### src/rtl/pc_unit_pkg.sv
// Shared defaults and next-PC select encoding for the fetch/decode PC logic.
package pc_unit_pkg;

    localparam int          DEF_WIDTH    = 32;
    localparam int          DEF_IMM_W    = 16;
    localparam int unsigned DEF_INC      = 4;
    localparam logic [31:0] DEF_RESET_PC = 32'h0000_0000;

    typedef enum logic [1:0] {
        SEQ,
        BRANCH,
        JUMP,
        JR
    } npc_sel_e;

endpackage

### src/rtl/pc_unit_fd_reg.sv
// Fetch/decode pipeline register: clear squashes the instruction but keeps PC+INC.
module fd_reg #(
    parameter int WIDTH = 32
) (
    input  logic             clk,
    input  logic             reset,
    input  logic             en_i,
    input  logic             clr_i,
    input  logic [WIDTH-1:0] instr_i,
    input  logic [WIDTH-1:0] pcplus4_i,
    output logic [WIDTH-1:0] instr_o,
    output logic [WIDTH-1:0] pcplus4_o,
    output logic             valid_o
);

    logic [WIDTH-1:0] instr_q, instr_d;
    logic [WIDTH-1:0] pcplus4_q, pcplus4_d;
    logic             valid_q, valid_d;

    // Clear takes priority over a stalled (disabled) register.
    always_comb begin
        instr_d   = instr_q;
        pcplus4_d = pcplus4_q;
        valid_d   = valid_q;
        if (clr_i) begin
            instr_d = '0;
            valid_d = 1'b0;
        end else if (en_i) begin
            instr_d   = instr_i;
            pcplus4_d = pcplus4_i;
            valid_d   = 1'b1;
        end
    end

    always_ff @(posedge clk) begin
        if (reset) begin
            instr_q   <= '0;
            pcplus4_q <= '0;
            valid_q   <= 1'b0;
        end else begin
            instr_q   <= instr_d;
            pcplus4_q <= pcplus4_d;
            valid_q   <= valid_d;
        end
    end

    assign instr_o   = instr_q;
    assign pcplus4_o = pcplus4_q;
    assign valid_o   = valid_q;

endmodule

### src/rtl/pc_unit.sv
// Program counter with next-PC selection, branch/jump target arithmetic and the F/D register.
module pc_unit
    import pc_unit_pkg::*;
#(
    parameter int               WIDTH    = DEF_WIDTH,
    parameter int               IMM_W    = DEF_IMM_W,
    parameter logic [WIDTH-1:0] RESET_PC = WIDTH'(DEF_RESET_PC),
    parameter int unsigned      INC      = DEF_INC
) (
    input  logic             clk,
    input  logic             reset,
    input  logic             StallF,
    input  logic             StallD,
    input  logic             FlushD,
    input  logic [WIDTH-1:0] InstrF,
    input  logic             PCSrcD,
    input  logic             JumpD,
    input  logic             JrD,
    input  logic [WIDTH-1:0] RegD,
    output logic [WIDTH-1:0] PCF,
    output logic [WIDTH-1:0] PCPlus4F,
    output logic [WIDTH-1:0] InstrD,
    output logic [WIDTH-1:0] PCPlus4D,
    output logic             ValidD,
    output logic [WIDTH-1:0] SignImmD,
    output logic [WIDTH-1:0] PCBranchD,
    output logic [WIDTH-1:0] PCJumpD
);

    localparam logic [WIDTH-1:0] INC_W = WIDTH'(INC);

    logic [WIDTH-1:0]        pc_q, pc_d;
    logic [WIDTH-1:0]        npc;
    logic                    redirect;
    npc_sel_e                sel;
    logic signed [IMM_W-1:0] imm_s;

    assign PCF      = pc_q;
    assign PCPlus4F = pc_q + INC_W;

    // Sized cast of a signed operand sign-extends, and stays legal when IMM_W == WIDTH.
    assign imm_s     = InstrD[IMM_W-1:0];
    assign SignImmD  = WIDTH'(imm_s);
    assign PCBranchD = (SignImmD << 2) + PCPlus4D;
    assign PCJumpD   = {PCPlus4D[WIDTH-1:28], InstrD[25:0], 2'b00};

    // A stalled decode stage cannot steer fetch; a bubble never redirects.
    assign redirect = ValidD && !StallD;

    always_comb begin
        sel = SEQ;
        if (redirect) begin
            if (JrD)         sel = JR;
            else if (JumpD)  sel = JUMP;
            else if (PCSrcD) sel = BRANCH;
        end
    end

    always_comb begin
        npc = PCPlus4F;
        unique case (sel)
            JR:      npc = RegD;
            JUMP:    npc = PCJumpD;
            BRANCH:  npc = PCBranchD;
            default: npc = PCPlus4F;
        endcase
    end

    assign pc_d = StallF ? pc_q : npc;

    always_ff @(posedge clk) begin
        if (reset) pc_q <= RESET_PC;
        else       pc_q <= pc_d;
    end

    fd_reg #(
        .WIDTH (WIDTH)
    ) u_fd_reg (
        .clk       (clk),
        .reset     (reset),
        .en_i      (!StallD),
        .clr_i     (FlushD),
        .instr_i   (InstrF),
        .pcplus4_i (PCPlus4F),
        .instr_o   (InstrD),
        .pcplus4_o (PCPlus4D),
        .valid_o   (ValidD)
    );

endmodule
### config.mk
export PLATFORM = ihp-sg13g2
export DESIGN_NAME = pc_unit
export DESIGN_NICKNAME = d
export VERILOG_FILES = /design/src/rtl/pc_unit_pkg.sv /design/src/rtl/pc_unit_fd_reg.sv /design/src/rtl/pc_unit.sv
export SDC_FILE = /design/constraint.sdc
export NUM_CORES = 1
export LEC_CHECK = 0
export BUFFER_PORTS_ARGS = -buffer_cell sg13g2_buf_2
export CORE_AREA = 24 24 183 186
export CTS_BUF_LIST = sg13g2_buf_2
export DETAILED_ROUTE_END_ITERATION = 10
export DIE_AREA = 0 0 207 210
export PLACE_DENSITY = 0.83
export SLEW_MARGIN = 20
export SYNTH_ARGS = -nofsm -noshare
export SYNTH_HDL_FRONTEND = slang
export SYNTH_SLANG_ARGS = --single-unit
### constraint.sdc
create_clock -name clk -period 2.4 [get_ports clk]
set_clock_uncertainty 0.2 [all_clocks]
set_input_delay 0.24 -clock clk [delete_from_list [all_inputs] [get_ports clk]]
set_output_delay 0.24 -clock clk [all_outputs]
set_load 0.01 [all_outputs]
==> metrics.md, run 1 <==
| Metric | Value |
|---|---|
| Routed Antenna Nets | 0 |
| Crit path max fanout | 4 |
| Synth Instances | 1,000 |
| Critical path startpoint | u_fd_reg.pcplus4_o[5] |
| Yosys warns | 1 |
| Number of tapcells | 0 |
| Die area | 43,500 um2 |
| First-pass GRT wire length | 65.3 mm |
| Reg-to-Reg Start | u_fd_reg.pcplus4_o[6] |
| Worst EP arrival | 2.14 ns |
| Synth area leaders | dfrbpq_1 36%, buf_1 7.7%, nor2_1 6.3%, xnor2_1 6.0%, nand2_1 5.4% |
| Residual DRC | 0 |
| Vias in the first global route | 8,442 |
| Crit path top cell by count | buf_2 |
| Share of cells above drive strength 1 | 25.2% |
| Least-Margin Pin Slew | 0.487 ns |
| Final setup viols | 18 |
| Area growth from synthesis to layout | 39.5% |
| RSZ-0062 raised after global routing | yes |
| Drt first pass iters | 5 |
| Final period util | 107% |
| Synth cell count leaders | 141 x buf_1, 115 x nor2_1, 99 x nand2_1, 97 x dfrbpq_1, 67 x a21oi_1 |
| Clk sinks | 97 |
| Dpl ws | 0.0437 ns |
| Detailed placement HPWL | 34.4 mm |
| Worst-path cell chain | a21o_1 -> a221oi_1 -> and3_1 -> o21ai_1 -> buf_2 -> a22oi_1 -> nor2_2 -> a221oi_1 -> buf_2 -> xnor2_1 -> buf_2 |
| Final net count | 1,598 |
| Post-synthesis sequential area ratio | 35.9% |
| Pwr Density | 195 nW/um2 |
| Starting Density | 52.4% |
| Global route overflow | 0 |
| Worst Hold Class | in -> reg |
| Depth of the CTS H-tree | 4 |
| Clock Tree Buf Depth | 2 |
| Multi-input gate area | 7080 um2 |
| Setup TNS | -1.72 ns |
| Final hold vios | 0 |
| Crit path time final | 2.58 ns |
| PortBufs | 294 |
| Pins over their fanout limit | 1 |
| Row Count | 42 |
| Critical Path RT | 1.96 ns |
| FF/Latch Area | 4790 um2 |
| F_max | 0.388 GHz |
| Placed Instances | 1,325 |
| DIE HEIGHT | 210 um |
| Cell depth of the worst min-delay path | 5 |
| Synthesis-stage register bit count | 97 |
| Core ar. | 25,200 um2 |
| Setup slack after layout | -0.180 ns |
| Worst R2R End | PCF[30] |
| Setup CP Type | reg -> out |
| Status | finished with violations |
| Min-Delay Endpoint | PCF[31] |
| Hold path start | JrD |
| Slew headroom | 80.6% |
| Initial antenna violation count | 0 |
| Final GP Congestion | 0.600 |
| Clock-pin slew on the worst setup and hold paths | 0.10 ns |
| Worst Setup End Kind | primary output |
| Hold WS | 0.0516 ns |
| Post-synth cell types | 37 |
| Final slew viol count | 0 |
| Startpoint types | flip-flop |
| Largest net degree at the start of global routing | 17 |
| Syn Area/Cell | 13.2 um2 |
| Via count | 9,442 |
| Non-Filler Instances | 1,539 |
| CTS root buf | buf_2 |
| WL/cell | 30.6 um |
| Static Leakage | 0.546 uW |
| Total of max-cap violations | 0 |
| Most common cell in the netlist | buf_1 |
| Setup slack, reg-to-reg | -0.13 ns |
| Syn Std Cell Area | 13,200 um2 |
| Slowest stage delay, CP | 0.22 ns |
| GRT Util Overall | 13.4% |
| VDD IR max | 5450 uV |
| Worst-skew pair later-pin latency | 0.39 ns |
| Top cell type's share of synthesized area | 35.9% |
| Number of diodes | 0 |
| Num CTS Buffers | 17 |
| # fillers | 1,202 |
| CTS tree | done |
| Die Wd | 207 um |
| Detailed Route Iter0 Violations | 843 |
| Slowest cell on the critical path | dfrbpq_2 |
| Drt total wl | 47.0 mm |
| Cell taking the most area after synthesis | dfrbpq_1 |
| Vias per cell | 6.14 |
| Reg2Reg Depth | 20 |
| Failing checks | max-fanout violations, negative setup slack |
| Most used DFF post-synth | dfrbpq_1 |
| IO Count | 297 |
## metal layers
| metal | vias to the layer above | global-route usage (%) | wire, um |
|---|---|---|---|
| Metal5 | - | 0.161 | 228 |
| Metal3 | 711 | 19.7 | 18800 |
| Metal4 | 20 | 0.826 | 4610 |
| Metal2 | 4356 | 34.3 | 23400 |
| Metal1 | 4355 | - | - |
## how the worst max path moves through the flow
stage	endpoint	depth (start not counted)
2_1_floorplan	PCF[31]	13
3_5_place_dp	PCBranchD[29]	10
5_1_grt	PCBranchD[27]	12
6_report	PCBranchD[31]	11
4_1_cts	PCBranchD[31]	11
3_3_place_gp	PCBranchD[29]	10
## sequential cells by signal, summed over array words and instances (netlist names)
register / cells
u_fd_reg.valid_o: 1
u_fd_reg.pcplus4_o: 32
u_fd_reg.instr_o: 32
PCF: 32
## logic make-up (layout without fill, tap and decap cells)
group | Yosys count | count (layout) | synth area share, %
simple gates | 445 | 445 | 29.1
buf+inv | 196 | 638 | 11.1
compound gates | 184 | 184 | 15.2
flops | 97 | 97 | 35.9
xor+xnor | 69 | 69 | 7.57
mux | 7 | 7 | 0.960
other cells | 2 | 99 | 0.110
## area by class of cell
class,instances,share of cell area [%]
clock buffer,17,0.836
clock inverter,15,0.442
inverter,35,1.03
multi-input combinational,705,38.3
sequential,97,26.0
tie,99,3.89
timing repair buffer,571,29.5
## per-stage QoR
stage	area [um2]	total power, uW	utilization, %
floorplan	13900	2690	-
global placement	16000	2950	63.5
detailed placement	16000	2970	63.5
CTS	17900	3550	71.1
global route	18500	3720	73.2
finish	18500	3600	73.2
## report_power, final
part / internal, uW / switching [uW]
clock network: 158 / 386
logic: 330 / 396
registers: 2260 / 70.8
total: 2750 / 854
## critical path, delay by kind of cell (launching register included)
family	cells	cell delay (ns)
xor+xnor	1	0.11
flops	1	0.22
compound gates	5	0.80
buf+inv	3	0.40
simple gates	2	0.23
## cell usage in the layout, fill, tap and decap left out, types with 13 or more instances in the layout
master / synthesis / layout
buf_2: 13 / 329
buf_1: 141 / 183
nor2_1: 115 / 109
tiehi: 1 / 97
nand2_1: 99 / 95
dfrbpq_1: 97 / 75
dlygate4sd3_1: 0 / 69
a21oi_1: 67 / 63
xnor2_1: 55 / 55
nor3_1: 56 / 54
inv_1: 35 / 50
nand2b_1: 50 / 50
a221oi_1: 39 / 39
nand3_1: 31 / 31
o21ai_1: 30 / 30
a22oi_1: 27 / 27
and2_1: 24 / 23
dfrbpq_2: 0 / 22
a21o_1: 20 / 20
xor2_1: 14 / 14
or2_1: 13 / 13
## timing repair
item                       in CTS  in global routing
gates resized for setup        30                 37
setup endpoints to repair      26                 41
pin swaps                      23                 37
hold endpoints to repair       59                  6
hold buffers                   63                  6
setup buffers                  75                 53
Note: power is estimated with default switching activity, not from simulation.
==> run 2, diff against run 1 <==
REMOVE_ABC_BUFFERS = 1   (was unset)
clock period = 2.38 ns   (was 2.4 ns; I/O delays follow)
==> run 2 against run 1 <==
First-iteration DRC count is 21% lower. Sequential cell count unchanged. Critical path depth increased by 12. Wire length down 7.7%. The run still ends with max-fanout violations, negative setup slack unresolved. Via count shrank 5.6%. Combinational power barely moved. Largest cell class unchanged.
==> metrics.md, run 2 (synthesis gave the netlist of run 1 again) <==
| Metric | Value |
|---|---|
| Static Leakage | 0.538 uW |
| Routed Metal4 length | 2.94 mm |
| Final setup viols | 16 |
| # fillers | 1,231 |
| Final Total Pwr | 3630 uW |
| Crit path time final | 2.57 ns |
| Least-Margin Pin Slew | 0.309 ns |
| Startpoint types | flip-flop |
| CTS tree | done |
| Slowest cell on the critical path | dfrbpq_2 |
| Crit path top cell by count | buf_1 |
| Slew headroom | 87.7% |
| Total of max-cap violations | 0 |
| Fin area | 18,500 um2 |
| IO Count | 297 |
| DR WL Metal3 | 18.0 mm |
| Residual DRC | 0 |
| Drt first pass iters | 5 |
| Setup slack after layout | -0.194 ns |
| VDD IR max | 4280 uV |
| Failing checks | max-fanout violations, negative setup slack |
| RSZ-0062 raised after global routing | yes |
| Num CTS Buffers | 17 |
| Initial antenna violation count | 0 |
| Number of diodes | 0 |
| Routed Antenna Nets | 0 |
| Cell family with most CP delay | buffers and inverters |
| First-pass GRT wire length | 61.1 mm |
| Final net count | 1,609 |
| Status | finished with violations |
| Share of cells above drive strength 1 | 24.6% |
| Placed Instances | 1,325 |
| Slowest stage delay, CP | 0.23 ns |
| Clock Tree Buf Depth | 2 |
| Worst Setup End Kind | flip-flop |
| Final period util | 108% |
| Logic pwr share | 20.1% |
| Highest-count cells in the layout ignoring fill and taps | 330 x buf_2, 197 x buf_1, 107 x nor2_1 |
| Row Count | 42 |
| Largest net degree at the start of global routing | 17 |
| Starting Density | 52.4% |
| Non-Filler Instances | 1,550 |
| DIE HEIGHT | 210 um |
| Via count | 8,910 |
| Depth of the CTS H-tree | 4 |
| GRT Util Overall | 12.4% |
| Final hold vios | 0 |
| Clock power share | 15.4% |
| Detailed Route Iter0 Violations | 663 |
| Leading cell type in the layout, fill and taps excluded | buf_2 |
| PortBufs | 294 |
| Metal2 Routed Length | 22.4 mm |
| CP bufs+invs | 14 |
| Sw power | 855 uW |
| Crit path max fanout | 5 |
| Clock-pin slew on the worst setup and hold paths | 0.10 ns |
| F_max | 0.388 GHz |
| Core ar. | 25,200 um2 |
| Final slew viol count | 0 |
| Detailed placement HPWL | 32.7 mm |
| Dpl cell area | 16,000 um2 |
| Global route overflow | 0 |
| Setup CP Type | reg -> reg |
| Area growth from synthesis to layout | 39.6% |
| Pins over their fanout limit | 1 |
| Sw frac | 23.6% |
| Worst-path cell chain | a21o_1 -> a221oi_1 -> buf_1 -> and3_1 -> o21ai_1 -> buf_2 -> a21oi_2 -> o21ai_1 -> buf_2 -> and4_1 -> buf_1 -> buf_1 -> buf_1 -> buf_1 -> buf_1 -> buf_1 -> buf_1 -> buf_1 -> buf_1 -> buf_1 -> buf_1 -> o21ai_1 -> nand3_1 |
| Power Internal | 2770 uW |
| Pwr Density | 196 nW/um2 |
| Number of tapcells | 0 |
| Vias in the first global route | 8,158 |
| CTS root buf | buf_2 |
| Register share of total power | 64.5% |
| Worst Hold Class | in -> reg |
| Worst-skew pair later-pin latency | 0.39 ns |
| Critical Path RT | 2.46 ns |
| WL/cell | 28.0 um |
| Clk sinks | 97 |
| Worst EP arrival | 2.65 ns |
| Drt total wl | 43.4 mm |
| Dpl ws | 0.0840 ns |
| Vias per cell | 5.75 |
| Die area | 43,500 um2 |
| Die Wd | 207 um |
| Final GP Congestion | 0.591 |
==> run 2: changes by cell type in the layout (fill, tap and decap cells not counted), sizes merged <==
cell         before  now
buf             519  529
dlygate4sd3      69   70
==> run 2: final timing paths <==
| check | start | endpoint | slack (ns) | depth (start not counted) |
|---|---|---|---|---|
| worst min register to register | u_fd_reg.instr_o[28] | u_fd_reg.instr_o[28] | 0.12 | 2 |
| worst min-delay path | reset | u_fd_reg.pcplus4_o[22] | 0.06 | 3 |
| worst max-delay path | u_fd_reg.instr_o[3] | PCF[28] | -0.19 | 23 |
| worst max register to register | u_fd_reg.instr_o[3] | PCF[28] | -0.19 | 23 |
==> run 2: power groups by stage <==
stage	Sequential (uW)	Combinational [uW]	Clock, uW
finish	2340	728	559
global route	2340	788	633
CTS	2340	686	568
detailed placement	2390	600	0
global placement	2380	591	0
floorplan	2410	254	0
==> run 2: worst reg2reg max path, stage delays in order (launching register included) <==
cell and delay (ns):
dfrbpq_2 0.23, a21o_1 0.13, a221oi_1 0.16, buf_1 0.12
and3_1 0.12, o21ai_1 0.06, buf_2 0.09, a21oi_2 0.08
o21ai_1 0.07, buf_2 0.11, and4_1 0.14, buf_1 0.09
buf_1 0.07, buf_1 0.07, buf_1 0.07, buf_1 0.07
buf_1 0.07, buf_1 0.06, buf_1 0.07, buf_1 0.06
buf_1 0.07, buf_1 0.09, o21ai_1 0.11, nand3_1 0.09
==> run 2: final cells by class <==
cell class              instances  area (um2)  area share, %
repair buffers                582        5450           29.5
flip-flops and latches         97        4780           25.9
inverters                      35         191           1.03
tie cells                      99         719           3.89
clock inverters                15        81.6          0.442
clock buffers                  17         154          0.835
multi-input cells             705        7090           38.4
==> run 2: layer usage <==
layer | vias up | part of all wire, % | track usage, %
Metal1 | 4372 | - | -
Metal2 | 4075 | 52 | 31.0
Metal3 | 459 | 42 | 18.9
Metal4 | 4 | 6.8 | 1.09
Metal5 | - | 0.041 | 0
==> run 2: per-stage QoR <==
step           hold slack [ns]  setup TNS, ns  util (%)
3_5_place_dp            0.0920              0      63.5
5_1_grt                 0.0233          -6.61      73.2
4_1_cts               0.000634         -0.397      70.8
6_report                0.0647          -1.07      73.2
2_1_floorplan           0.0907        -0.0369         -
3_3_place_gp            0.0823              0      63.5
==> run 2: what timing repair did <==
action / CTS / global route
hold buffers: 67 / 3
hold endpoints to repair: 65 / 6
setup buffers: 57 / 67
pin swaps: 25 / 35
resized for setup: 28 / 24
endpoints found under the setup margin: 33 / 38
==> run 3, diff against run 2 <==
SKIP_CTS_REPAIR_TIMING = 1   (was unset)
==> run 3 against run 2 <==
The flow still finishes with violations (max-fanout violations, negative setup slack). Clock-buffer cell count unchanged. Die area unchanged. Power decreased by 0.32%. Critical path type is now reg -> out. Largest power group unchanged. Highest routed layer unchanged.
==> metrics.md, run 3 (synthesis gave the netlist of run 1 again) <==
| Metric | Value |
|---|---|
| Crit path max fanout | 6 |
| Detailed placement HPWL | 32.7 mm |
| Detailed Route Iter0 Violations | 623 |
| Reg-to-Reg Start | u_fd_reg.instr_o[3] |
| Largest net degree at the start of global routing | 17 |
| Placed Instances | 1,325 |
| CTS tree | done |
| IO Count | 297 |
| Die Wd | 207 um |
| Worst Setup End Kind | primary output |
| F_max | 0.400 GHz |
| Sw power | 846 uW |
| Slowest cell on the critical path | and4_2 |
| VDD IR max | 6610 uV |
| Clock-pin slew on the worst setup and hold paths | 0.10 ns |
| Final setup viols | 19 |
| Worst-skew pair later-pin latency | 0.39 ns |
| Setup slack after layout | -0.122 ns |
| Drt first pass iters | 5 |
| Static Leakage | 0.549 uW |
| Die area | 43,500 um2 |
| Final period util | 105% |
| Highest-count cells in the layout ignoring fill and taps | 327 x buf_2, 165 x buf_1, 109 x nor2_1 |
| Final slew viol count | 0 |
| Worst-path cell chain | and4_2 -> and4_2 -> and3_2 -> buf_2 -> nand3_1 -> or2_1 -> xnor2_1 -> buf_2 |
| Status | finished with violations |
| Worst R2R End | PCF[14] |
| FF/Latch Area | 4780 um2 |
| Via count | 8,739 |
| Clock power share | 15.4% |
| Vias in the first global route | 7,602 |
| Fin area | 18,200 um2 |
| CP bufs+invs | 2 |
| Area growth from synthesis to layout | 37.8% |
| Worst EP arrival | 2.06 ns |
| Worst Hold Class | in -> reg |
| DIE HEIGHT | 210 um |
| Crit path time final | 2.50 ns |
| Critical Path RT | 1.94 ns |
| Row Count | 42 |
| Slew headroom | 88.0% |
| Cell depth of the worst min-delay path | 3 |
| PortBufs | 294 |
| Pins over their fanout limit | 1 |
| Clk sinks | 97 |
| Share of cells above drive strength 1 | 24.9% |
| Initial antenna violation count | 0 |
| Number of tapcells | 0 |
| Setup slack, reg-to-reg | 0.08 ns |
| WL/cell | 27.9 um |
| Failing checks | max-fanout violations, negative setup slack |
| Hold path start | reset |
| Final hold vios | 0 |
| Drt total wl | 42.3 mm |
| Routed Antenna Nets | 0 |
| Non-Filler Instances | 1,517 |
| CTS root buf | buf_2 |
| Number of diodes | 0 |
| Slowest stage delay, CP | 0.27 ns |
| Global route overflow | 0 |
| Final Total Pwr | 3620 uW |
| Pwr Density | 198 nW/um2 |
| Min-Delay Endpoint | u_fd_reg.pcplus4_o[19] |
| Power Internal | 2770 uW |
| Dpl cell area | 16,000 um2 |
| Least-Margin Pin Slew | 0.300 ns |
| Depth of the CTS H-tree | 4 |
| Cell family with most CP delay | simple AND/OR/NAND/NOR gates |
| Multi-input gate area | 7080 um2 |
| # fillers | 1,246 |
| Core ar. | 25,200 um2 |
| Startpoint types | flip-flop |
| Setup CP Type | reg -> out |
| Vias per cell | 5.76 |
| Dpl ws | 0.0840 ns |
| Clock Tree Buf Depth | 2 |
| Reg2Reg Depth | 18 |
| Post-Route Utilization | 72.3% |
| Num CTS Buffers | 17 |
| Residual DRC | 0 |
| Logic pwr share | 19.9% |
| Final GP Congestion | 0.591 |
| First-pass GRT wire length | 56.0 mm |
| Sw frac | 23.4% |
| Starting Density | 52.4% |
| GRT Util Overall | 11.4% |
| RSZ-0062 raised after global routing | yes |
| Final net count | 1,576 |
| Leading cell type in the layout, fill and taps excluded | buf_2 |
| Register share of total power | 64.7% |
| Total of max-cap violations | 0 |
==> run 3: layout make-up <==
cell class                      instances  share of cell area (%)
Inverter                               35                    1.05
Tie cell                               99                    3.94
Clock buffer                           17                   0.846
Multi-Input combinational cell        705                    38.8
Timing Repair Buffer                  549                    28.7
Clock inverter                         15                   0.448
Sequential cell                        97                    26.2
==> run 3: worst max-delay path by stage <==
stage	from	to	cells past startpoint
final	PCF[5]	PCPlus4F[17]	8
after global routing	u_fd_reg.instr_o[3]	PCBranchD[30]	12
after CTS	u_fd_reg.instr_o[1]	PCBranchD[31]	9
after detailed placement	u_fd_reg.instr_o[1]	PCBranchD[31]	9
after global placement	u_fd_reg.instr_o[1]	PCBranchD[31]	9
after floorplan	u_fd_reg.instr_o[15]	PCBranchD[28]	9
==> run 3: worst reg2reg max path: cells and delay by family, from the launching register on <==
kind	cells	stage delay [ns]
AOI/OAI and AO/OA	2	0.26
xor gates and xnor gates	1	0.14
buffers and inverters	10	0.76
DFF	1	0.24
and+or+nand+nor	5	0.58
==> run 3: per-layer routing <==
metal	global-route usage (%)	up-vias	wire length, um
Metal3	18.2	434	17700
Metal1	-	4303	-
Metal5	0	-	52
Metal2	28.0	3992	21900
Metal4	0.388	10	2710
==> run 3: power groups by stage <==
stage	sequential (uW)	combinational, uW	clock [uW]
CTS	2330	602	568
global route	2340	780	634
finish	2340	719	557
floorplan	2410	254	0
global placement	2380	591	0
detailed placement	2390	600	0
==> run 3: through the flow <==
stage / hold WS [ns] / TNS (ns)
4_1_cts: -0.205 / -5.06
3_5_place_dp: 0.0920 / 0
3_3_place_gp: 0.0823 / 0
2_1_floorplan: 0.0907 / -0.0369
6_report: 0.0544 / -0.795
5_1_grt: 0.00819 / -5.97
